===== src/rtl/ariane_axi_soc.sv =====
// rtl/ariane_axi_soc.sv - AXI4 channel and request/response struct types for the SoC fabric
package ariane_axi_soc;

    localparam int unsigned IdWidth   = 4;
    localparam int unsigned AddrWidth = 64;
    localparam int unsigned DataWidth = 64;
    localparam int unsigned StrbWidth = DataWidth / 8;
    localparam int unsigned UserWidth = 1;

    typedef logic [IdWidth-1:0]   id_t;
    typedef logic [AddrWidth-1:0] addr_t;
    typedef logic [DataWidth-1:0] data_t;
    typedef logic [StrbWidth-1:0] strb_t;
    typedef logic [UserWidth-1:0] user_t;

    typedef struct packed {
        id_t        id;
        addr_t      addr;
        logic [7:0] len;
        logic [2:0] size;
        logic [1:0] burst;
        logic [2:0] prot;
        user_t      user;
    } aw_chan_t;

    typedef aw_chan_t ar_chan_t;

    typedef struct packed {
        data_t data;
        strb_t strb;
        logic  last;
        user_t user;
    } w_chan_t;

    typedef struct packed {
        id_t        id;
        logic [1:0] resp;
        user_t      user;
    } b_chan_t;

    typedef struct packed {
        id_t        id;
        data_t      data;
        logic [1:0] resp;
        logic       last;
        user_t      user;
    } r_chan_t;

    typedef struct packed {
        aw_chan_t aw;
        logic     aw_valid;
        w_chan_t  w;
        logic     w_valid;
        logic     b_ready;
        ar_chan_t ar;
        logic     ar_valid;
        logic     r_ready;
    } req_t;

    typedef struct packed {
        logic    aw_ready;
        logic    ar_ready;
        logic    w_ready;
        logic    b_valid;
        b_chan_t b;
        logic    r_valid;
        r_chan_t r;
    } resp_t;

endpackage


===== src/rtl/iommu_pkg.sv =====
// rtl/iommu_pkg.sv - shared register offsets, AXI response codes and FSM state types
package iommu_pkg;

    localparam logic [11:0] SETEIPNUM_OFF = 12'h000;

    localparam logic [1:0] RESP_OKAY   = 2'b00;
    localparam logic [1:0] RESP_SLVERR = 2'b10;

    typedef enum logic [1:0] {
        AW_IDLE,
        W_DATA,
        B_RESP
    } wr_state_e;

    typedef enum logic {
        R_IDLE,
        R_RESP
    } rd_state_e;

endpackage


===== src/rtl/lzc.sv =====
// rtl/lzc.sv - leading/trailing zero counter; MODE 0 counts trailing zeros
module lzc #(
    parameter int WIDTH     = 2,
    parameter bit MODE      = 1'b0,
    parameter int CNT_WIDTH = (WIDTH > 1) ? $clog2(WIDTH) : 1
) (
    input  logic [WIDTH-1:0]     in_i,
    output logic [CNT_WIDTH-1:0] cnt_o,
    output logic                 empty_o
);

    // Later loop iterations overwrite earlier ones, so scan order picks the winning bit.
    always_comb begin
        cnt_o = '0;
        if (!MODE) begin
            for (int i = WIDTH - 1; i >= 0; i--) begin
                if (in_i[i]) cnt_o = CNT_WIDTH'(i);
            end
        end else begin
            for (int i = 0; i < WIDTH; i++) begin
                if (in_i[i]) cnt_o = CNT_WIDTH'(WIDTH - 1 - i);
            end
        end
        empty_o = ~|in_i;
    end

endmodule


===== src/rtl/iommu_msi_rx.sv =====
// rtl/iommu_msi_rx.sv - MSI interrupt file: AXI seteipnum writes set pending bits, claim clears top id
module iommu_msi_rx
    import iommu_pkg::*;
#(
    parameter int unsigned NUM_IDS   = 64,
    parameter logic [63:0] BASE_ADDR = 64'h0
) (
    input  logic                       clk_i,
    input  logic                       rst_i,
    input  ariane_axi_soc::req_t       mem_req_i,
    output ariane_axi_soc::resp_t      mem_resp_o,
    input  logic [NUM_IDS-1:0]         eie_i,
    input  logic                       claim_i,
    output logic [$clog2(NUM_IDS)-1:0] topid_o,
    output logic                       irq_o
);

    localparam int unsigned IDW = $clog2(NUM_IDS);

    wr_state_e               wr_state_q;
    ariane_axi_soc::id_t     aw_id_q;
    logic [63:0]             aw_addr_q;
    logic [7:0]              aw_len_q;
    logic [1:0]              b_resp_q;

    rd_state_e               rd_state_q;
    ariane_axi_soc::id_t     ar_id_q;
    logic [7:0]              ar_len_q;
    logic [7:0]              r_cnt_q;

    logic [NUM_IDS-1:0]      eip_q;
    logic [NUM_IDS-1:0]      eip_d;
    logic [NUM_IDS-1:0]      set_mask;
    logic [NUM_IDS-1:0]      clr_mask;
    logic [NUM_IDS-1:0]      lzc_in;
    logic [IDW-1:0]          lzc_cnt;
    logic                    lzc_empty;

    logic                    wr_ok;
    logic                    w_last_hs;
    logic [31:0]             wr_ident;
    logic                    unused_bits;

    assign wr_ok = (aw_addr_q[63:12] == BASE_ADDR[63:12]) &&
                   (aw_addr_q[11:2] == SETEIPNUM_OFF[11:2]) &&
                   (aw_len_q == 8'd0);
    assign w_last_hs = (wr_state_q == W_DATA) && mem_req_i.w_valid && mem_req_i.w.last;
    assign wr_ident  = aw_addr_q[2] ? mem_req_i.w.data[63:32] : mem_req_i.w.data[31:0];

    always_ff @(posedge clk_i) begin
        if (rst_i) begin
            wr_state_q <= AW_IDLE;
            aw_id_q    <= '0;
            aw_addr_q  <= '0;
            aw_len_q   <= '0;
            b_resp_q   <= RESP_OKAY;
        end else begin
            case (wr_state_q)
                AW_IDLE: begin
                    if (mem_req_i.aw_valid) begin
                        aw_id_q    <= mem_req_i.aw.id;
                        aw_addr_q  <= mem_req_i.aw.addr;
                        aw_len_q   <= mem_req_i.aw.len;
                        wr_state_q <= W_DATA;
                    end
                end
                W_DATA: begin
                    if (w_last_hs) begin
                        b_resp_q   <= wr_ok ? RESP_OKAY : RESP_SLVERR;
                        wr_state_q <= B_RESP;
                    end
                end
                B_RESP: begin
                    if (mem_req_i.b_ready) wr_state_q <= AW_IDLE;
                end
                default: wr_state_q <= AW_IDLE;
            endcase
        end
    end

    always_ff @(posedge clk_i) begin
        if (rst_i) begin
            rd_state_q <= R_IDLE;
            ar_id_q    <= '0;
            ar_len_q   <= '0;
            r_cnt_q    <= '0;
        end else begin
            case (rd_state_q)
                R_IDLE: begin
                    if (mem_req_i.ar_valid) begin
                        ar_id_q    <= mem_req_i.ar.id;
                        ar_len_q   <= mem_req_i.ar.len;
                        r_cnt_q    <= '0;
                        rd_state_q <= R_RESP;
                    end
                end
                R_RESP: begin
                    if (mem_req_i.r_ready) begin
                        if (r_cnt_q == ar_len_q) rd_state_q <= R_IDLE;
                        else                     r_cnt_q    <= r_cnt_q + 8'd1;
                    end
                end
                default: rd_state_q <= R_IDLE;
            endcase
        end
    end

    // Set is applied after clear so a same-cycle set and claim of one identity leaves it pending.
    always_comb begin
        set_mask = '0;
        clr_mask = '0;
        if (w_last_hs && wr_ok && (wr_ident != 32'd0) && (wr_ident < NUM_IDS)) begin
            set_mask[wr_ident[IDW-1:0]] = 1'b1;
        end
        if (claim_i && (topid_o != '0)) begin
            clr_mask[topid_o] = 1'b1;
        end
        eip_d    = (eip_q & ~clr_mask) | set_mask;
        eip_d[0] = 1'b0;
    end

    always_ff @(posedge clk_i) begin
        if (rst_i) eip_q <= '0;
        else       eip_q <= eip_d;
    end

    assign lzc_in = eip_q & eie_i & ~NUM_IDS'(1);

    lzc #(
        .WIDTH (NUM_IDS),
        .MODE  (1'b0)
    ) u_lzc (
        .in_i    (lzc_in),
        .cnt_o   (lzc_cnt),
        .empty_o (lzc_empty)
    );

    assign topid_o = lzc_empty ? '0 : lzc_cnt;
    assign irq_o   = (topid_o != '0);

    always_comb begin
        mem_resp_o          = '0;
        mem_resp_o.aw_ready = (wr_state_q == AW_IDLE);
        mem_resp_o.w_ready  = (wr_state_q == W_DATA);
        mem_resp_o.b_valid  = (wr_state_q == B_RESP);
        mem_resp_o.b.id     = aw_id_q;
        mem_resp_o.b.resp   = b_resp_q;
        mem_resp_o.ar_ready = (rd_state_q == R_IDLE);
        mem_resp_o.r_valid  = (rd_state_q == R_RESP);
        mem_resp_o.r.id     = ar_id_q;
        mem_resp_o.r.resp   = RESP_SLVERR;
        mem_resp_o.r.last   = (r_cnt_q == ar_len_q);
    end

    assign unused_bits = ^{mem_req_i, aw_addr_q[1:0]};

endmodule


===== config.mk =====
export PLATFORM = asap7
export DESIGN_NAME = iommu_msi_rx
export DESIGN_NICKNAME = d
export VERILOG_FILES = /design/src/rtl/ariane_axi_soc.sv /design/src/rtl/iommu_pkg.sv /design/src/rtl/lzc.sv /design/src/rtl/iommu_msi_rx.sv
export SDC_FILE = /design/constraint.sdc
export NUM_CORES = 1
export LEC_CHECK = 0
export BUFFER_PORTS_ARGS = -buffer_cell BUFx3_ASAP7_75t_R
export CORE_ASPECT_RATIO = 0.75
export CORE_MARGIN = 3
export CORE_UTILIZATION = 46
export CORNER = TC
export DETAILED_ROUTE_END_ITERATION = 10
export GPL_TIMING_DRIVEN = 0
export HOLD_SLACK_MARGIN = 8.0
export PLACE_DENSITY = 0.79
export SLEW_MARGIN = 25
export SYNTH_ARGS = -nofsm -noshare
export SYNTH_HDL_FRONTEND = slang
export SYNTH_SLANG_ARGS = --single-unit

===== constraint.sdc =====
# times in ps, capacitances in fF
create_clock -name clk_i -period 433 [get_ports clk_i]
set_clock_uncertainty 10 [all_clocks]
set_input_delay 21.65 -clock clk_i [delete_from_list [all_inputs] [get_ports clk_i]]
set_output_delay 21.65 -clock clk_i [all_outputs]
set_load 1 [all_outputs]

===== asap7_excerpts/config.mk =====
# Excerpt of asap7/config.mk
# A value set with ?= is a default, which the design's own settings replace.
export DONT_USE_CELLS          = *x1p*_ASAP7* *xp*_ASAP7*
export DONT_USE_CELLS          += SDF* ICG*
export IO_PLACER_H             ?= M4
export IO_PLACER_V             ?= M5
export MIN_ROUTING_LAYER       ?= M2
export MIN_CLK_ROUTING_LAYER   ?= M4
export MAX_ROUTING_LAYER       ?= M7

===== asap7_excerpts/tech.lef =====
# Excerpt of asap7/lef/asap7_tech_1x_201209.lef
LAYER M1
  TYPE ROUTING ;
  DIRECTION VERTICAL ;
  PITCH 0.036 ;
  WIDTH 0.018 ;
END M1
LAYER M2
  TYPE ROUTING ;
  DIRECTION HORIZONTAL ;
  WIDTH 0.018 ;
  PITCH 0.045 0.036 ;
END M2
LAYER M3
  TYPE ROUTING ;
  DIRECTION VERTICAL ;
  PITCH 0.036 ;
  WIDTH 0.018 ;
END M3
LAYER M4
  TYPE ROUTING ;
  DIRECTION HORIZONTAL ;
  PITCH 0.048 ;
  WIDTH 0.024 ;
END M4
LAYER M5
  TYPE ROUTING ;
  DIRECTION VERTICAL ;
  PITCH 0.048 ;
  WIDTH 0.024 ;
END M5
LAYER M6
  TYPE ROUTING ;
  DIRECTION HORIZONTAL ;
  PITCH 0.064 ;
  WIDTH 0.032 ;
END M6
LAYER M7
  TYPE ROUTING ;
  DIRECTION VERTICAL ;
  PITCH 0.064 ;
  WIDTH 0.032 ;
  TYPE ROUTING ;
  DIRECTION VERTICAL ;
END M7
# Excerpt of asap7/lef/asap7sc7p5t_28_R_1x_220121a.lef
SITE asap7sc7p5t
  CLASS CORE ;
  SIZE 0.054 BY 0.270 ;
END asap7sc7p5t

===== asap7_excerpts/setRC.tcl =====
# Excerpt of asap7/setRC.tcl
# kohm/um and fF/um, for estimates until the routed wires are extracted.
set_layer_rc -layer M2 -resistance 4.62311E-02 -capacitance 1.84542E-01
set_layer_rc -layer M3 -resistance 3.63251E-02 -capacitance 1.53955E-01
set_layer_rc -layer M4 -resistance 2.03083E-02 -capacitance 1.89434E-01
set_layer_rc -layer M5 -resistance 1.93005E-02 -capacitance 1.71593E-01
set_layer_rc -layer M6 -resistance 1.18619E-02 -capacitance 1.76146E-01
set_layer_rc -layer M7 -resistance 1.25311E-02 -capacitance 1.47030E-01
set_wire_rc -signal -resistance 3.23151E-02 -capacitance 1.73323E-01
set_wire_rc -clock -resistance 5.13971E-02 -capacitance 1.44549E-01

===== asap7_excerpts/cells.lib =====
/* An excerpt, not the whole library; the values are those that the flow read. It holds, for a
   selection of cell families, the type with the most total area after synthesis of run 1. It also
   covers part of the worst setup path after layout of run 1. Some of that path's arcs have their
   delay table, in full. Of an arc's conditions, only those that set its delay on the path are kept.
   All files have the units and conditions of the first. Other cells, attributes and tables are
   omitted. */
/* asap7/lib/NLDM/asap7sc7p5t_AO_RVT_TT_nldm_211120.lib.gz */
library (asap7sc7p5t_AO_RVT_TT_nldm_211120) {
  delay_model : table_lookup;
  capacitive_load_unit (1,ff);
  leakage_power_unit : "1pW";
  time_unit : "1ps";
  voltage_unit : "1V";
  input_threshold_pct_fall : 50;
  input_threshold_pct_rise : 50;
  nom_temperature : 25;
  nom_voltage : 0.7;
  output_threshold_pct_fall : 50;
  output_threshold_pct_rise : 50;
  slew_lower_threshold_pct_fall : 10;
  slew_lower_threshold_pct_rise : 10;
  slew_upper_threshold_pct_fall : 90;
  slew_upper_threshold_pct_rise : 90;
  operating_conditions (PVT_0P7V_25C) {
    process : 1;
    temperature : 25;
    voltage : 0.7;
  }
  lu_table_template (delay_template_7x7_x1) {
    variable_1 : input_net_transition;
    variable_2 : total_output_net_capacitance;
  }
  cell (AO21x1_ASAP7_75t_R) {
    area : 0.08748;
    leakage_power () {
      value : 121.333;
    }
    pin (Y) {
      direction : output;
      function : "(A1 * A2) + (B)";
      max_capacitance : 46.08;
    }
    pin (A1) {
      direction : input;
      capacitance : 0.556025;
      rise_capacitance : 0.556025;
      fall_capacitance : 0.547479;
    }
    pin (A2) {
      direction : input;
      capacitance : 0.57002;
      rise_capacitance : 0.57002;
      fall_capacitance : 0.56961;
    }
    pin (B) {
      direction : input;
      capacitance : 0.570737;
      rise_capacitance : 0.56451;
      fall_capacitance : 0.570737;
    }
  }
  cell (AO221x1_ASAP7_75t_R) {
    area : 0.1458;
    pin (Y) {
      direction : output;
      function : "(A1 * A2) + (B1 * B2) + (C)";
      max_capacitance : 46.08;
      timing () {
        related_pin : "C";
        timing_sense : positive_unate;
        timing_type : combinational;
        when : "(A1 * !A2 * B1 * !B2)";
        cell_fall (delay_template_7x7_x1) {
          index_1 ("5, 10, 20, 40, 80, 160, 320");
          index_2 ("0.72, 1.44, 2.88, 5.76, 11.52, 23.04, 46.08");
          values ( \
            "29.3357, 32.9187, 38.8571, 49.1869, 68.3254, 105.827, 180.539", \
            "30.5744, 34.1732, 40.1273, 50.4464, 69.597, 107.093, 181.801", \
            "33.0316, 36.6469, 42.5917, 52.9165, 72.0667, 109.566, 184.281", \
            "37.7708, 41.3825, 47.3508, 57.5929, 76.772, 114.264, 188.982", \
            "45.1711, 48.9458, 55.1423, 65.6682, 84.9871, 122.51, 197.221", \
            "55.6067, 59.6719, 66.0975, 76.8383, 96.315, 134.085, 208.878", \
            "70.2011, 74.6807, 81.5841, 92.6948, 112.337, 150.068, 225.149" \
          );
        }
      }
    }
    pin (A1) {
      direction : input;
      capacitance : 0.47191;
      rise_capacitance : 0.464921;
      fall_capacitance : 0.47191;
    }
    pin (A2) {
      direction : input;
      capacitance : 0.437606;
      rise_capacitance : 0.435392;
      fall_capacitance : 0.437606;
    }
    pin (B1) {
      direction : input;
      capacitance : 0.517836;
      rise_capacitance : 0.517645;
      fall_capacitance : 0.517836;
    }
    pin (B2) {
      direction : input;
      capacitance : 0.484954;
      rise_capacitance : 0.484954;
      fall_capacitance : 0.479405;
    }
    pin (C) {
      direction : input;
      capacitance : 0.481658;
      rise_capacitance : 0.475252;
      fall_capacitance : 0.481658;
    }
  }
}
/* asap7/lib/NLDM/asap7sc7p5t_INVBUF_RVT_TT_nldm_220122.lib.gz */
library (asap7sc7p5t_INVBUF_RVT_TT_nldm_211120) {
  lu_table_template (delay_template_7x7_x1) {
    variable_1 : input_net_transition;
    variable_2 : total_output_net_capacitance;
  }
  cell (BUFx2_ASAP7_75t_R) {
    area : 0.0729;
    leakage_power () {
      value : 136.426;
    }
    pin (Y) {
      direction : output;
      function : "A";
      max_capacitance : 92.16;
    }
    pin (A) {
      direction : input;
      capacitance : 0.534279;
      rise_capacitance : 0.534279;
      fall_capacitance : 0.53423;
    }
  }
  cell (INVx2_ASAP7_75t_R) {
    area : 0.05832;
    pin (Y) {
      direction : output;
      function : "!A";
      max_capacitance : 92.16;
      timing () {
        related_pin : "A";
        timing_sense : negative_unate;
        timing_type : combinational;
        cell_fall (delay_template_7x7_x1) {
          index_1 ("5, 10, 20, 40, 80, 160, 320");
          index_2 ("1.44, 2.88, 5.76, 11.52, 23.04, 46.08, 92.16");
          values ( \
            "5.72438, 8.12161, 12.8499, 22.1735, 40.862, 78.2716, 153.012", \
            "7.30973, 9.83937, 14.5092, 23.8839, 42.5137, 79.938, 154.639", \
            "9.59509, 12.9774, 18.1067, 27.4291, 46.1422, 83.5147, 158.124", \
            "12.5998, 17.2747, 24.2315, 34.7631, 53.3924, 90.5851, 165.239", \
            "16.4394, 22.9061, 32.6405, 46.77, 67.9027, 104.956, 179.416", \
            "21.1929, 30.1373, 43.4081, 62.7872, 91.71, 134.283, 208.809", \
            "26.7563, 38.9331, 57.5861, 84.5454, 124.127, 182.486, 267.653" \
          );
        }
      }
    }
    pin (A) {
      direction : input;
      capacitance : 1.19281;
      rise_capacitance : 1.19281;
      fall_capacitance : 1.19161;
    }
  }
}
/* asap7/lib/NLDM/asap7sc7p5t_OA_RVT_TT_nldm_211120.lib.gz */
library (asap7sc7p5t_OA_RVT_TT_nldm_211120) {
  lu_table_template (delay_template_7x7_x1) {
    variable_1 : input_net_transition;
    variable_2 : total_output_net_capacitance;
  }
  cell (OA211x2_ASAP7_75t_R) {
    area : 0.11664;
    leakage_power () {
      value : 158.446;
    }
    pin (Y) {
      direction : output;
      function : "(A1 * B * C) + (A2 * B * C)";
      max_capacitance : 92.16;
    }
    pin (A1) {
      direction : input;
      capacitance : 0.488092;
      rise_capacitance : 0.483123;
      fall_capacitance : 0.488092;
    }
    pin (A2) {
      direction : input;
      capacitance : 0.516908;
      rise_capacitance : 0.516651;
      fall_capacitance : 0.516908;
    }
    pin (B) {
      direction : input;
      capacitance : 0.393812;
      rise_capacitance : 0.393812;
      fall_capacitance : 0.387549;
    }
    pin (C) {
      direction : input;
      capacitance : 0.404454;
      rise_capacitance : 0.404454;
      fall_capacitance : 0.395856;
    }
  }
  cell (OA21x2_ASAP7_75t_R) {
    area : 0.10206;
    pin (Y) {
      direction : output;
      function : "(A1 * B) + (A2 * B)";
      max_capacitance : 92.16;
      timing () {
        related_pin : "A2";
        timing_sense : positive_unate;
        timing_type : combinational;
        cell_rise (delay_template_7x7_x1) {
          index_1 ("5, 10, 20, 40, 80, 160, 320");
          index_2 ("1.44, 2.88, 5.76, 11.52, 23.04, 46.08, 92.16");
          values ( \
            "20.4887, 24.1613, 30.5242, 42.2934, 65.2524, 110.895, 202.052", \
            "21.9589, 25.6327, 31.9927, 43.7654, 66.7226, 112.372, 203.535", \
            "25.0815, 28.7889, 35.1427, 46.9353, 69.8954, 115.543, 206.698", \
            "30.4579, 34.2161, 40.6171, 52.3912, 75.3931, 120.895, 212.078", \
            "37.5219, 41.3087, 47.7612, 59.6693, 82.7728, 128.479, 219.645", \
            "46.9983, 50.9958, 57.5729, 69.4294, 92.5003, 138.457, 229.699", \
            "59.203, 63.6629, 70.8794, 82.654, 105.725, 151.373, 243.092" \
          );
        }
      }
    }
    pin (A1) {
      direction : input;
      capacitance : 0.554684;
      rise_capacitance : 0.547145;
      fall_capacitance : 0.554684;
    }
    pin (A2) {
      direction : input;
      capacitance : 0.584891;
      rise_capacitance : 0.583924;
      fall_capacitance : 0.584891;
    }
    pin (B) {
      direction : input;
      capacitance : 0.572654;
      rise_capacitance : 0.572654;
      fall_capacitance : 0.565111;
    }
  }
}
/* asap7/lib/NLDM/asap7sc7p5t_SEQ_RVT_TT_nldm_220123.lib */
library (asap7sc7p5t_SEQ_RVT_TT_nldm_220123) {
  cell (DFFHQNx1_ASAP7_75t_R) {
    area : 0.2916;
    leakage_power () {
      value : 229.737;
    }
    pin (QN) {
      direction : output;
      function : "IQN";
      max_capacitance : 46.08;
    }
    pin (CLK) {
      direction : input;
      capacitance : 0.474736;
      rise_capacitance : 0.474467;
      fall_capacitance : 0.474736;
    }
    pin (D) {
      direction : input;
      capacitance : 0.558822;
      rise_capacitance : 0.558822;
      fall_capacitance : 0.555706;
    }
    ff (IQN,IQNN) {
      clocked_on : "CLK";
      next_state : "!D";
    }
  }
}
/* asap7/lib/NLDM/asap7sc7p5t_SIMPLE_RVT_TT_nldm_211120.lib.gz */
library (asap7sc7p5t_SIMPLE_RVT_TT_nldm_211120) {
  cell (NAND2x1_ASAP7_75t_R) {
    area : 0.08748;
    leakage_power () {
      value : 91.2355;
    }
    pin (Y) {
      direction : output;
      function : "(!A) + (!B)";
      max_capacitance : 46.08;
    }
    pin (A) {
      direction : input;
      capacitance : 0.990183;
      rise_capacitance : 0.990183;
      fall_capacitance : 0.953971;
    }
    pin (B) {
      direction : input;
      capacitance : 0.990331;
      rise_capacitance : 0.988843;
      fall_capacitance : 0.990331;
    }
  }
}

# Cells and area after synthesis of run 1, for the excerpt's cell types

Instances and area:

| cell             | number | total area (um^2) |
|---|---|---|
| DFFHQNx1         | 161    | 46.948 |
| OA211x2          | 135    | 15.746 |
| AO21x1           | 125    | 10.935 |
| NAND2x1          | 121    | 10.585 |
| BUFx2            | 127    | 9.258 |
| AO221x1          | 8      | 1.166 |
| OA21x2           | 9      | 0.919 |
| INVx2            | 5      | 0.292 |
| other types (33) | 413    | 37.092 |
| all cells        | 1104   | 132.940 |

# Cell delays on the worst setup path of the routed design of run 1

With extracted wires. A load is pins plus wire; the timer also models wire resistance, so a delay can differ from the table's value at that load.

Kind: reg-to-output
Launch clock arrival: 85.4 ps

Arc by arc:

| cell     | timing arc | edge in and out | input wire delay (ps) | slew at the input (ps) | fanout | load (fF) | arc delay (ps) |
|---|---|---|---|---|---|---|---|
| DFFHQNx1 | CLK->QN    | rise->rise      | 0.0                   | 16.2                   | 1      | 1.21      | 53.9 |
| INVx2    | A->Y       | rise->fall      | 0.0                   | 22.3                   | 4      | 2.82      | 13.2 |
| OA211x2  | B->Y       | fall->fall      | 0.3                   | 14.8                   | 1      | 0.91      | 36.9 |
| AO221x1  | C->Y       | fall->fall      | 0.1                   | 13.5                   | 1      | 0.77      | 31.6 |
| AO221x1  | B2->Y      | fall->fall      | 0.1                   | 12.3                   | 1      | 0.88      | 30.2 |
| AO21x1   | A2->Y      | fall->fall      | 0.1                   | 13.2                   | 1      | 1.28      | 23.6 |
| AOI21x1  | A2->Y      | fall->rise      | 0.2                   | 13.7                   | 1      | 1.71      | 16.4 |
| OA211x2  | A2->Y      | rise->rise      | 0.4                   | 22.6                   | 1      | 1.99      | 32.2 |
| OA21x2   | A2->Y      | rise->rise      | 0.4                   | 16.8                   | 1      | 1.24      | 23.5 |
| OA21x2   | A2->Y      | rise->rise      | 0.2                   | 11.3                   | 2      | 1.91      | 23.5 |
| OR2x2    | B->Y       | rise->rise      | 0.3                   | 14.4                   | 2      | 1.98      | 22.3 |
| AND2x4   | B->Y       | rise->rise      | 0.1                   | 13.5                   | 2      | 4.41      | 22.8 |
| INVx5    | A->Y       | rise->fall      | 1.0                   | 16.7                   | 3      | 3.95      | 9.0 |
| BUFx6f   | A->Y       | fall->fall      | 0.8                   | 10.6                   | 1      | 1.39      | 16.7 |

Data arrival time: 445.3 ps
Data required time: 401.4 ps
Setup slack: -44.0 ps

==> results of run 1 <==
[sequential cells by signal, indices dropped and copies added, names as in the netlist]
register,flops
ar_len_q,8
aw_id_q,4
ar_id_q,4
eip_q,63
aw_addr_q,62
b_resp_q,1
rd_state_q,1
wr_state_q,2
r_cnt_q,8
aw_len_q,8
[where the power goes]
group | switching [mW] | total, mW | internal (mW)
Clock | 0.184 | 0.460 | 0.275
Combinational | 0.110 | 0.267 | 0.157
Sequential | 0.0165 | 0.486 | 0.469
Total | 0.311 | 1.21 | 0.902
[metal layers]
metal	routed length (um)	part of all wire (%)	GRT usage (%)	vias up
M1	-	-	-	5291
M2	1574	29	22.35	7203
M3	2356	44	20.83	1406
M4	875	16	5.480	326
M5	578	11	6.929	0
M6	0	0	0	0
M7	0	0	0	-
[critical path: stages, from the launching register on]
cell                  delay, ps
DFFHQNx1_ASAP7_75t_R         54
INVx2_ASAP7_75t_R            13
OA211x2_ASAP7_75t_R          37
AO221x1_ASAP7_75t_R          32
AO221x1_ASAP7_75t_R          30
AO21x1_ASAP7_75t_R           24
AOI21x1_ASAP7_75t_R          16
OA211x2_ASAP7_75t_R          32
OA21x2_ASAP7_75t_R           24
OA21x2_ASAP7_75t_R           23
OR2x2_ASAP7_75t_R            22
AND2x4_ASAP7_75t_R           23
INVx5_ASAP7_75t_R             9
BUFx6f_ASAP7_75t_R           17
[cells in the mapped netlist (all sizes together), types with 17 or more instances]
cell type,instances,area (sq um)
DFFHQN,161,46.95
OA211,135,15.75
BUF,130,9.608
AO21,125,10.94
NAND2,122,10.73
INV,121,5.395
AND2,49,4.403
OR4,43,4.389
AO32,28,3.266
OR3,23,2.012
AND3,21,1.852
AOI21,19,2.216
AND4,17,1.735
[how the worst max path moves through the flow]
stage                                 endpoint  slack [ps]            startpoint
after floorplan           eip_q[14]$_SDFF_PP0_           3  eip_q[59]$_SDFF_PP0_
after CTS                           topid_o[1]         -43  eip_q[60]$_SDFF_PP0_
after global routing                topid_o[0]         -60  eip_q[63]$_SDFF_PP0_
after global placement    eip_q[62]$_SDFF_PP0_         -67  eip_q[53]$_SDFF_PP0_
final                               topid_o[0]         -44  eip_q[63]$_SDFF_PP0_
after detailed placement  eip_q[46]$_SDFF_PP0_         -71  eip_q[53]$_SDFF_PP0_
[layout make-up]
type	instances	area, sq um
repair buffers	654	53.11
tie cells	69	3.018
clock inverters	5	0.9623
multi-input cells	690	72.71
fillers	1243	79.18
well taps	106	3.091
inverters	121	5.584
plain buffers	130	10.34
flip-flops and latches	161	46.95
clock buffers	26	5.555
[through the flow]
step	instances	area [sq um]	TNS, ps
after global placement	1519	160.1	-2683
after global routing	1962	201.3	-2052
after detailed placement	1519	160.1	-2858
after floorplan	1171	135.9	0
final	1962	201.3	-1355
after CTS	1902	195.9	-1404
[kinds of logic after synthesis]
group / Yosys count / synth area share (%)
AOI/OAI and AO/OA: 360 / 29.55
and+or+nand+nor: 322 / 22.82
buffers and inverters: 251 / 11.29
DFF: 161 / 35.31
xor gates and xnor gates: 8 / 0.9651
other: 2 / 0.06580
[repair_timing]
action,in CTS,in global routing
setup buffers,32,15
hold buffers,318,49
pin swaps,51,46
resized for setup,81,24
hold endpoints to repair,123,48
endpoints found under the setup margin,69,69
cloned,2,2
==> flow_summary.json, run 1 <==
{
  "status": "finished with violations",
  "failing_checks": "setup timing",
  "htreeDepth": 4,
  "max_slew.worst_pin.slew_ps": 73.61,
  "wire_length_per_cell_after_detailed_routing_um": 2.744,
  "total_leakage_power_nw": 213.6,
  "finalMaxSlewViolations": 0,
  "post_synth.cell_area_avg_sq_um": 0.1204,
  "clock-sinks": 161,
  "drt_drc_violations_left": 0,
  "worst_reg2reg_setup_slack_ps": -37,
  "synth_flop_cell": "DFFHQNx1_ASAP7_75t_R",
  "cap_violations": 0,
  "end_kind": "output port",
  "via_per_inst": 7.251,
  "layout.cells.most_common": "BUFx2_ASAP7_75t_R",
  "die_w_um": 25.63,
  "die_h_um": 20.72,
  "tritoncts_clock_tree": "built",
  "regToRegStartpoint": "eip_q[59]$_SDFF_PP0_",
  "synth_seq_cells": 161,
  "floorplan.core_area_sq_um": 280.5,
  "post_synth_inst_count": 1104,
  "postLayoutSetupSlackWorst_ps": -43.99,
  "start_kind": "flip-flop",
  "timing.hold.worst.start": "mem_req_i[219]",
  "share_of_final_layout_standard_cells_stronger_than_drive_strength_1_pct": 57.44,
  "grtUsageTotal_pct": 11.28,
  "power.ir.vdd_worst_v": 0.003264,
  "finalHoldViolCount": 0,
  "drt_pre_antenna_iters": 4,
  "cts.root.buffer_cell": "BUFx4_ASAP7_75t_R",
  "timing.critical_path.arrival_ps": 445,
  "clock_path_buffers": 2,
  "syn_to_final_growth_pct": 51.44,
  "routed_wl_um": 5384,
  "grt_setup_unrepaired": "true",
  "period_share_pct": 110.2,
  "maxClockFrequency_mhz": 2096,
  "diodes": 0,
  "critical_path.max_fanout": 4,
  "sequential_fraction_of_the_synthesis_area_pct": 35.31,
  "worstHoldPathType": "input pin to flip-flop",
  "dpl_worst_slack_ps": -70.61,
  "yosysUniqueCellTypes": 41,
  "max-slew-margin-rel_pct": 77.00,
  "place_hpwl_um": 3728,
  "floorplan.initialDensity_pct": 47.39,
  "die-area_sq_um": 531.1,
  "io_buffers": 242,
  "rr_endpoint": "eip_q[57]$_SDFF_PP0_",
  "ys_async_sr_fraction_pct": 0,
  "io_pins": 407,
  "largest_net_degree_at_the_start_of_global_routing": 17,
  "fin_nets": 2160,
  "antenna_violating_nets_post_route": 0,
  "worst_ep_required_time_ps": 401,
  "grt.overflow.total": 0,
  "drt_iter0_drc": 388,
  "final_critical_period_ps": 477.0,
  "gpl.final_weighted_congestion": 0.5890,
  "min_path_cells": 5,
  "number_of_synthesis_warnings": 1,
  "clock_latency_ps": 88,
  "global_route_wire_length_before_repair_um": 7406,
  "rows": 53,
  "criticalPathCategory": "flip-flop to output port",
  "cts.clk_slew.worst_paths_ps": 16,
  "r2r_cells": 16,
  "final_cell_mix": "BUFx2_ASAP7_75t_R (488), BUFx3_ASAP7_75t_R (272), DFFHQNx1_ASAP7_75t_R (161)",
  "cts_made_buffers": 17,
  "totalPowerFinal_mw": 1.213,
  "utilization_pct": 71.77,
  "first_global_vias": 12831,
  "power_density_mw_per_mm2": 6026,
  "finalSetupViolations": 67,
  "netlist_area_sq_um": 132.9,
  "min_delay_worst_endpoint": "aw_addr_q[38]$_SDFFE_PP0P_",
  "worst_hold_slack_ps": 9.604,
  "vias": 14226
}
No activity file was read; power rests on OpenSTA's default activity.
==> inputs of run 2 (changes only) <==
--- a/config.mk
+++ b/config.mk
@@ -14,6 +14,7 @@
 export GPL_TIMING_DRIVEN = 0
 export HOLD_SLACK_MARGIN = 8.0
 export PLACE_DENSITY = 0.79
+export RECOVER_POWER = 100
 export SLEW_MARGIN = 25
 export SYNTH_ARGS = -nofsm -noshare
 export SYNTH_HDL_FRONTEND = slang
==> flow_summary.json, run 2 (synthesis results as in run 1) <==
{
  "netSwitchingPower_mw": 0.3112,
  "final_cell_mix": "BUFx2_ASAP7_75t_R (503), BUFx3_ASAP7_75t_R (257), DFFHQNx1_ASAP7_75t_R (161)",
  "postLayoutSetupSlackWorst_ps": -43.60,
  "floorplan.core_area_sq_um": 280.5,
  "regToRegStartpoint": "eip_q[59]$_SDFF_PP0_",
  "r2r_cells": 16,
  "place_hpwl_um": 3728,
  "totalPowerFinal_mw": 1.212,
  "fin_tns_setup_ps": -1345,
  "maxClockFrequency_mhz": 2098,
  "routed_wl_um": 5380,
  "finalSetupViolations": 67,
  "die_h_um": 20.72,
  "power.switching_fraction_pct": 25.68,
  "placedCellCount": 1519,
  "tritoncts_clock_tree": "built",
  "vias": 14191,
  "syn_to_final_growth_pct": 51.23,
  "floorplan.initialDensity_pct": 47.39,
  "internal_power_mw": 0.9005,
  "drt_iter0_drc": 377,
  "status": "finished with violations",
  "largest_net_degree_at_the_start_of_global_routing": 17,
  "critical_path.endpoint": "topid_o[0]",
  "via_per_inst": 7.233,
  "final_critical_period_ps": 476.6,
  "fillCellCount": 1255,
  "min_path_cells": 5,
  "io_buffers": 242,
  "first_global_vias": 12831,
  "worst_hold_slack_ps": 9.800,
  "clock-sinks": 161,
  "share_comb_of_total_power_pct": 21.9,
  "worst_ep_required_time_ps": 401,
  "power.share.sequential_pct": 40.1,
  "total_leakage_power_nw": 212.7,
  "fin_nets": 2160,
  "max_flop_register": "eip_q",
  "max_reg_flops": 63,
  "cap_violations": 0,
  "failing_checks": "setup timing",
  "grtUsageTotal_pct": 11.28,
  "reg.largest.list": "eip_q: 63 flops, aw_addr_q: 62 flops",
  "finalMaxSlewViolations": 0,
  "global_route_wire_length_before_repair_um": 7406,
  "rows": 53,
  "finalHoldViolCount": 0,
  "stdcell_area_sq_um": 201.0,
  "cts.clk_slew.worst_paths_ps": 16,
  "grt.overflow.total": 0,
  "grt_setup_unrepaired": "true",
  "max_slew.worst_pin.slew_ps": 73.55,
  "diodes": 0,
  "cts.root.buffer_cell": "BUFx4_ASAP7_75t_R",
  "regArea_sq_um": 46.95,
  "worst_reg2reg_setup_slack_ps": -37,
  "cts_made_buffers": 17,
  "die-area_sq_um": 531.1,
  "wire_length_per_cell_after_detailed_routing_um": 2.742,
  "timing.critical_path.arrival_ps": 445,
  "route.layer.m2.wl_um": 1584,
  "layout.cells.most_common": "BUFx2_ASAP7_75t_R",
  "share_of_final_layout_standard_cells_stronger_than_drive_strength_1_pct": 57.38,
  "end_kind": "output port",
  "power_density_mw_per_mm2": 6028,
  "drt_pre_antenna_iters": 4,
  "clock_latency_ps": 87,
  "gpl.final_weighted_congestion": 0.5890,
  "power.ir.vdd_worst_v": 0.003262,
  "io_pins": 407,
  "layoutNonFillerInstCount": 1962,
  "criticalPathCategory": "flip-flop to output port",
  "cp-startpoint": "eip_q[63]$_SDFF_PP0_",
  "drt_drc_violations_left": 0,
  "period_share_pct": 110.1,
  "htreeDepth": 4,
  "wl_m3_um": 2358,
  "dpl-instance-area_sq_um": 160.1,
  "worstHoldPathType": "input pin to flip-flop",
  "start_kind": "flip-flop",
  "wl_m4_um": 859,
  "multi_input_logic_area_sq_um": 72.65,
  "rr_endpoint": "eip_q[49]$_SDFF_PP0_",
  "max-slew-margin-rel_pct": 77.02,
  "dpl_worst_slack_ps": -70.61,
  "antenna_violating_nets_post_route": 0,
  "clock_path_buffers": 2,
  "utilization_pct": 71.67,
  "clock_power_share_pct": 38.0,
  "die_w_um": 25.63,
  "critical_path.max_fanout": 4
}
==> run 2: layer usage <==
layer  share of wire [%]  GRT usage (%)
M2                    29          22.35
M3                    44          20.83
M4                    16          5.480
M5                    11          6.929
M6                     0              0
M7                     0              0
==> run 2: power groups by stage <==
stage | Combinational, mW | Sequential [mW] | Clock, mW
floorplan | 0.119 | 0.498 | 0
global placement | 0.187 | 0.500 | 0
detailed placement | 0.189 | 0.500 | 0
CTS | 0.248 | 0.485 | 0.458
global route | 0.275 | 0.486 | 0.472
finish | 0.266 | 0.486 | 0.460
==> run 2: cell type report <==
class                           count  share of cell area [%]
Timing Repair Buffer              654                   26.31
Tie cell                           69                   1.501
Inverter                          121                   2.778
Multi-Input combinational cell    690                   36.14
Tap cell                          106                   1.537
Sequential cell                   161                   23.35
Clock buffer                       26                   2.763
Clock inverter                      5                  0.4786
Buffer                            130                   5.142
==> run 2: what timing repair did <==
item | CTS | global route
setup buffers | 32 | 15
hold buffers | 318 | 49
cloned | 2 | 2
hold endpoints to repair | 123 | 48
resized for setup | 81 | 24
pin swaps | 51 | 46
endpoints found under the setup margin | 69 | 69
==> run 2: worst min path at each step <==
stage | startpoint | endpoint | slack [ps]
after floorplan | rst_i | eip_q[7]$_SDFF_PP0_ | 7
after global placement | rst_i | eip_q[7]$_SDFF_PP0_ | 28
after detailed placement | rst_i | eip_q[7]$_SDFF_PP0_ | 28
after CTS | mem_req_i[208] | aw_addr_q[27]$_SDFFE_PP0P_ | 5
after global routing | mem_req_i[247] | aw_id_q[2]$_SDFFE_PP0P_ | 8
final | mem_req_i[219] | aw_addr_q[38]$_SDFFE_PP0P_ | 10
==> run 2: critical path, cell delays in order, from the launching register on <==
cell and delay, ps:
DFFHQNx1_ASAP7_75t_R 54, INVx2_ASAP7_75t_R 13, OA211x2_ASAP7_75t_R 37, AO221x1_ASAP7_75t_R 32, AO221x1_ASAP7_75t_R 30, AO21x1_ASAP7_75t_R 24
AOI21x1_ASAP7_75t_R 17, OA211x2_ASAP7_75t_R 32, OA21x2_ASAP7_75t_R 23, OA21x2_ASAP7_75t_R 23, OR2x2_ASAP7_75t_R 22, AND2x4_ASAP7_75t_R 23
INVx5_ASAP7_75t_R 9, BUFx6f_ASAP7_75t_R 17
==> inputs of run 3 (changes only) <==
--- a/config.mk
+++ b/config.mk
@@ -11,7 +11,6 @@
 export CORE_UTILIZATION = 46
 export CORNER = TC
 export DETAILED_ROUTE_END_ITERATION = 10
-export GPL_TIMING_DRIVEN = 0
 export HOLD_SLACK_MARGIN = 8.0
 export PLACE_DENSITY = 0.79
 export RECOVER_POWER = 100
@@ -19,3 +18,4 @@
 export SYNTH_ARGS = -nofsm -noshare
 export SYNTH_HDL_FRONTEND = slang
 export SYNTH_SLANG_ARGS = --single-unit
+export TNS_END_PERCENT = 50
==> constraint.sdc (replaced) <==
# times in ps, capacitances in fF
create_clock -name clk_i -period 433 [get_ports clk_i]
set_clock_uncertainty 10 [all_clocks]
set_input_delay 64.95 -clock clk_i [delete_from_list [all_inputs] [get_ports clk_i]]
set_output_delay 64.95 -clock clk_i [all_outputs]
set_load 1 [all_outputs]
==> flow_summary.json, run 3 (synthesis results as in run 1) <==
{
  "status": "finished with violations",
  "failing_checks": "slew limit, setup timing",
  "crit_family": "compound AO/OA/AOI/OAI gates",
  "io_buffers": 243,
  "drt_iter0_drc": 368,
  "max_flop_register": "eip_q",
  "critical_path.cell_chain": "INVx2, OA211x2, AO221x1, AO221x1, AO21x1, AOI21x1, OA211x2, OA21x2, OA21x2, OR2x2, AND2x4, INVx5, BUFx3",
  "regToRegStartpoint": "eip_q[63]$_SDFF_PP0_",
  "grt_setup_unrepaired": "true",
  "first_global_vias": 11282,
  "grt.overflow.total": 0,
  "floorplan.initialDensity_pct": 47.39,
  "fin_tns_setup_ps": -2180,
  "wire_length_per_cell_after_detailed_routing_um": 2.756,
  "largest_net_degree_at_the_start_of_global_routing": 144,
  "postLayoutSetupSlackWorst_ps": -83.24,
  "cts.clk_slew.worst_paths_ps": 20,
  "final_critical_period_ps": 516.2,
  "gpl.final_weighted_congestion": 0.5967,
  "timing.critical_path.slowest_cell_delay_ps": 55,
  "finalMaxSlewViolations": 72,
  "drt_drc_violations_left": 0,
  "share_of_final_layout_standard_cells_stronger_than_drive_strength_1_pct": 47.61,
  "power_density_mw_per_mm2": 6220,
  "reg.largest.list": "eip_q: 63 flops, aw_addr_q: 62 flops",
  "worst_hold_slack_ps": 12.54,
  "start_kind": "flip-flop",
  "cts_made_buffers": 17,
  "critical_path.max_fanout": 3,
  "timing.hold.worst.start": "mem_req_i[175]",
  "max_reg_flops": 63,
  "clock_path_buffers": 2,
  "criticalPathCategory": "flip-flop to output port",
  "syn_to_final_growth_pct": 33.13,
  "tritoncts_clock_tree": "built",
  "fin_nets": 1833,
  "final_cell_mix": "BUFx3_ASAP7_75t_R (322), DFFHQNx1_ASAP7_75t_R (161), OA211x2_ASAP7_75t_R (135)",
  "place_hpwl_um": 3488,
  "die_h_um": 20.72,
  "period_share_pct": 119.2,
  "finalHoldViolCount": 0,
  "max-slew-margin-rel_pct": -26.54,
  "worstHoldPathType": "input pin to flip-flop",
  "worst_ep_required_time_ps": 358,
  "max_slew.worst_pin.slew_ps": 404.9,
  "end_kind": "output port",
  "layoutNonFillerInstCount": 1635,
  "cpMaxStageDelayCell": "DFFHQNx1_ASAP7_75t_R",
  "cap_violations": 0,
  "routed_wl_um": 4506,
  "power.ir.vdd_worst_v": 0.002804,
  "cts.root.buffer_cell": "BUFx4_ASAP7_75t_R",
  "maxClockFrequency_mhz": 1937,
  "rows": 53,
  "total_leakage_power_nw": 187.5,
  "io_pins": 407,
  "via_per_inst": 7.475,
  "vias": 12222,
  "htreeDepth": 4,
  "clock_latency_ps": 89,
  "global_route_wire_length_before_repair_um": 6411,
  "placedCellCount": 1488,
  "critical_path.n_buffers_inverters": 3,
  "die_w_um": 25.63,
  "finalSetupViolations": 69,
  "grtUsageTotal_pct": 9.724,
  "timing.critical_path.arrival_ps": 441,
  "clock-sinks": 161,
  "floorplan.core_area_sq_um": 280.5,
  "layout.cells.most_common": "BUFx3_ASAP7_75t_R",
  "diodes": 0,
  "cp-startpoint": "eip_q[63]$_SDFF_PP0_",
  "die-area_sq_um": 531.1,
  "antenna_violating_nets_post_route": 0,
  "drt_pre_antenna_iters": 4
}
run 3: tightest hold or removal path, cell delays in order:
cell and delay [ps]:
BUFx2_ASAP7_75t_R 15, BUFx3_ASAP7_75t_R 16, OA211x2_ASAP7_75t_R 30
run 3: area by class of cell:
| class | count | area [sq um] |
|---|---|---|
| fillers | 1418 | 103.5 |
| multi-input cells | 690 | 72.62 |
| flip-flops and latches | 161 | 46.95 |
| repair buffers | 457 | 40.05 |
| inverters | 121 | 5.468 |
| clock buffers | 24 | 4.870 |
| well taps | 106 | 3.091 |
| tie cells | 69 | 3.018 |
| clock inverters | 7 | 0.9185 |
run 3: worst paths after layout:
path / to / cells past startpoint / slack (ps)
worst min register to register: b_resp_q[1]$_SDFFE_PP0P_ / 1 / 50
worst min-delay path: aw_len_q[2]$_SDFFE_PP0P_ / 3 / 13
worst max-delay path: topid_o[0] / 13 / -83
worst max register to register: eip_q[40]$_SDFF_PP0_ / 16 / -50
run 3: per-stage QoR:
stage | power (mW) | utilization, % | worst slack [ps] | cell area [sq um]
2_1_floorplan | 0.6165 | - | 3.407 | 135.9
3_3_place_gp | 0.6728 | 56.93 | -37.79 | 159.7
3_5_place_dp | 0.6749 | 56.93 | -38.40 | 159.7
4_1_cts | 1.100 | 62.62 | -80.51 | 175.7
5_1_grt | 1.125 | 63.10 | -96.94 | 177.0
6_report | 1.101 | 63.10 | -83.24 | 177.0
run 3: report_power, final:
| group | total (mW) | leakage [nW] | switching (mW) | internal [mW] |
|---|---|---|---|---|
| Combinational | 0.193 | 143 | 0.0844 | 0.108 |
| Clock | 0.423 | 8.13 | 0.182 | 0.241 |
| Sequential | 0.485 | 35.9 | 0.0159 | 0.469 |
run 3: what timing repair did:
action | in CTS | in global routing
pin swaps | 44 | 32
resized for setup | 39 | 18
hold endpoints to repair | 97 | 0
setup endpoints to repair | 69 | 69
gates cloned | 0 | 1
hold buffers | 92 | 0
setup buffers | 18 | 9
run 3: per-layer routing:
layer  share of wire [%]  up-vias  routed length [um]  GRT usage (%)
M6                     0        0                   0              0
M3                    40     1025                1819          16.46
M1                     -     4638                   -              -
M4                    16      270                 699          5.516
M2                    32     6287                1442          19.53
M5                    12        2                 545          6.900
M7                     0        -                   0              0
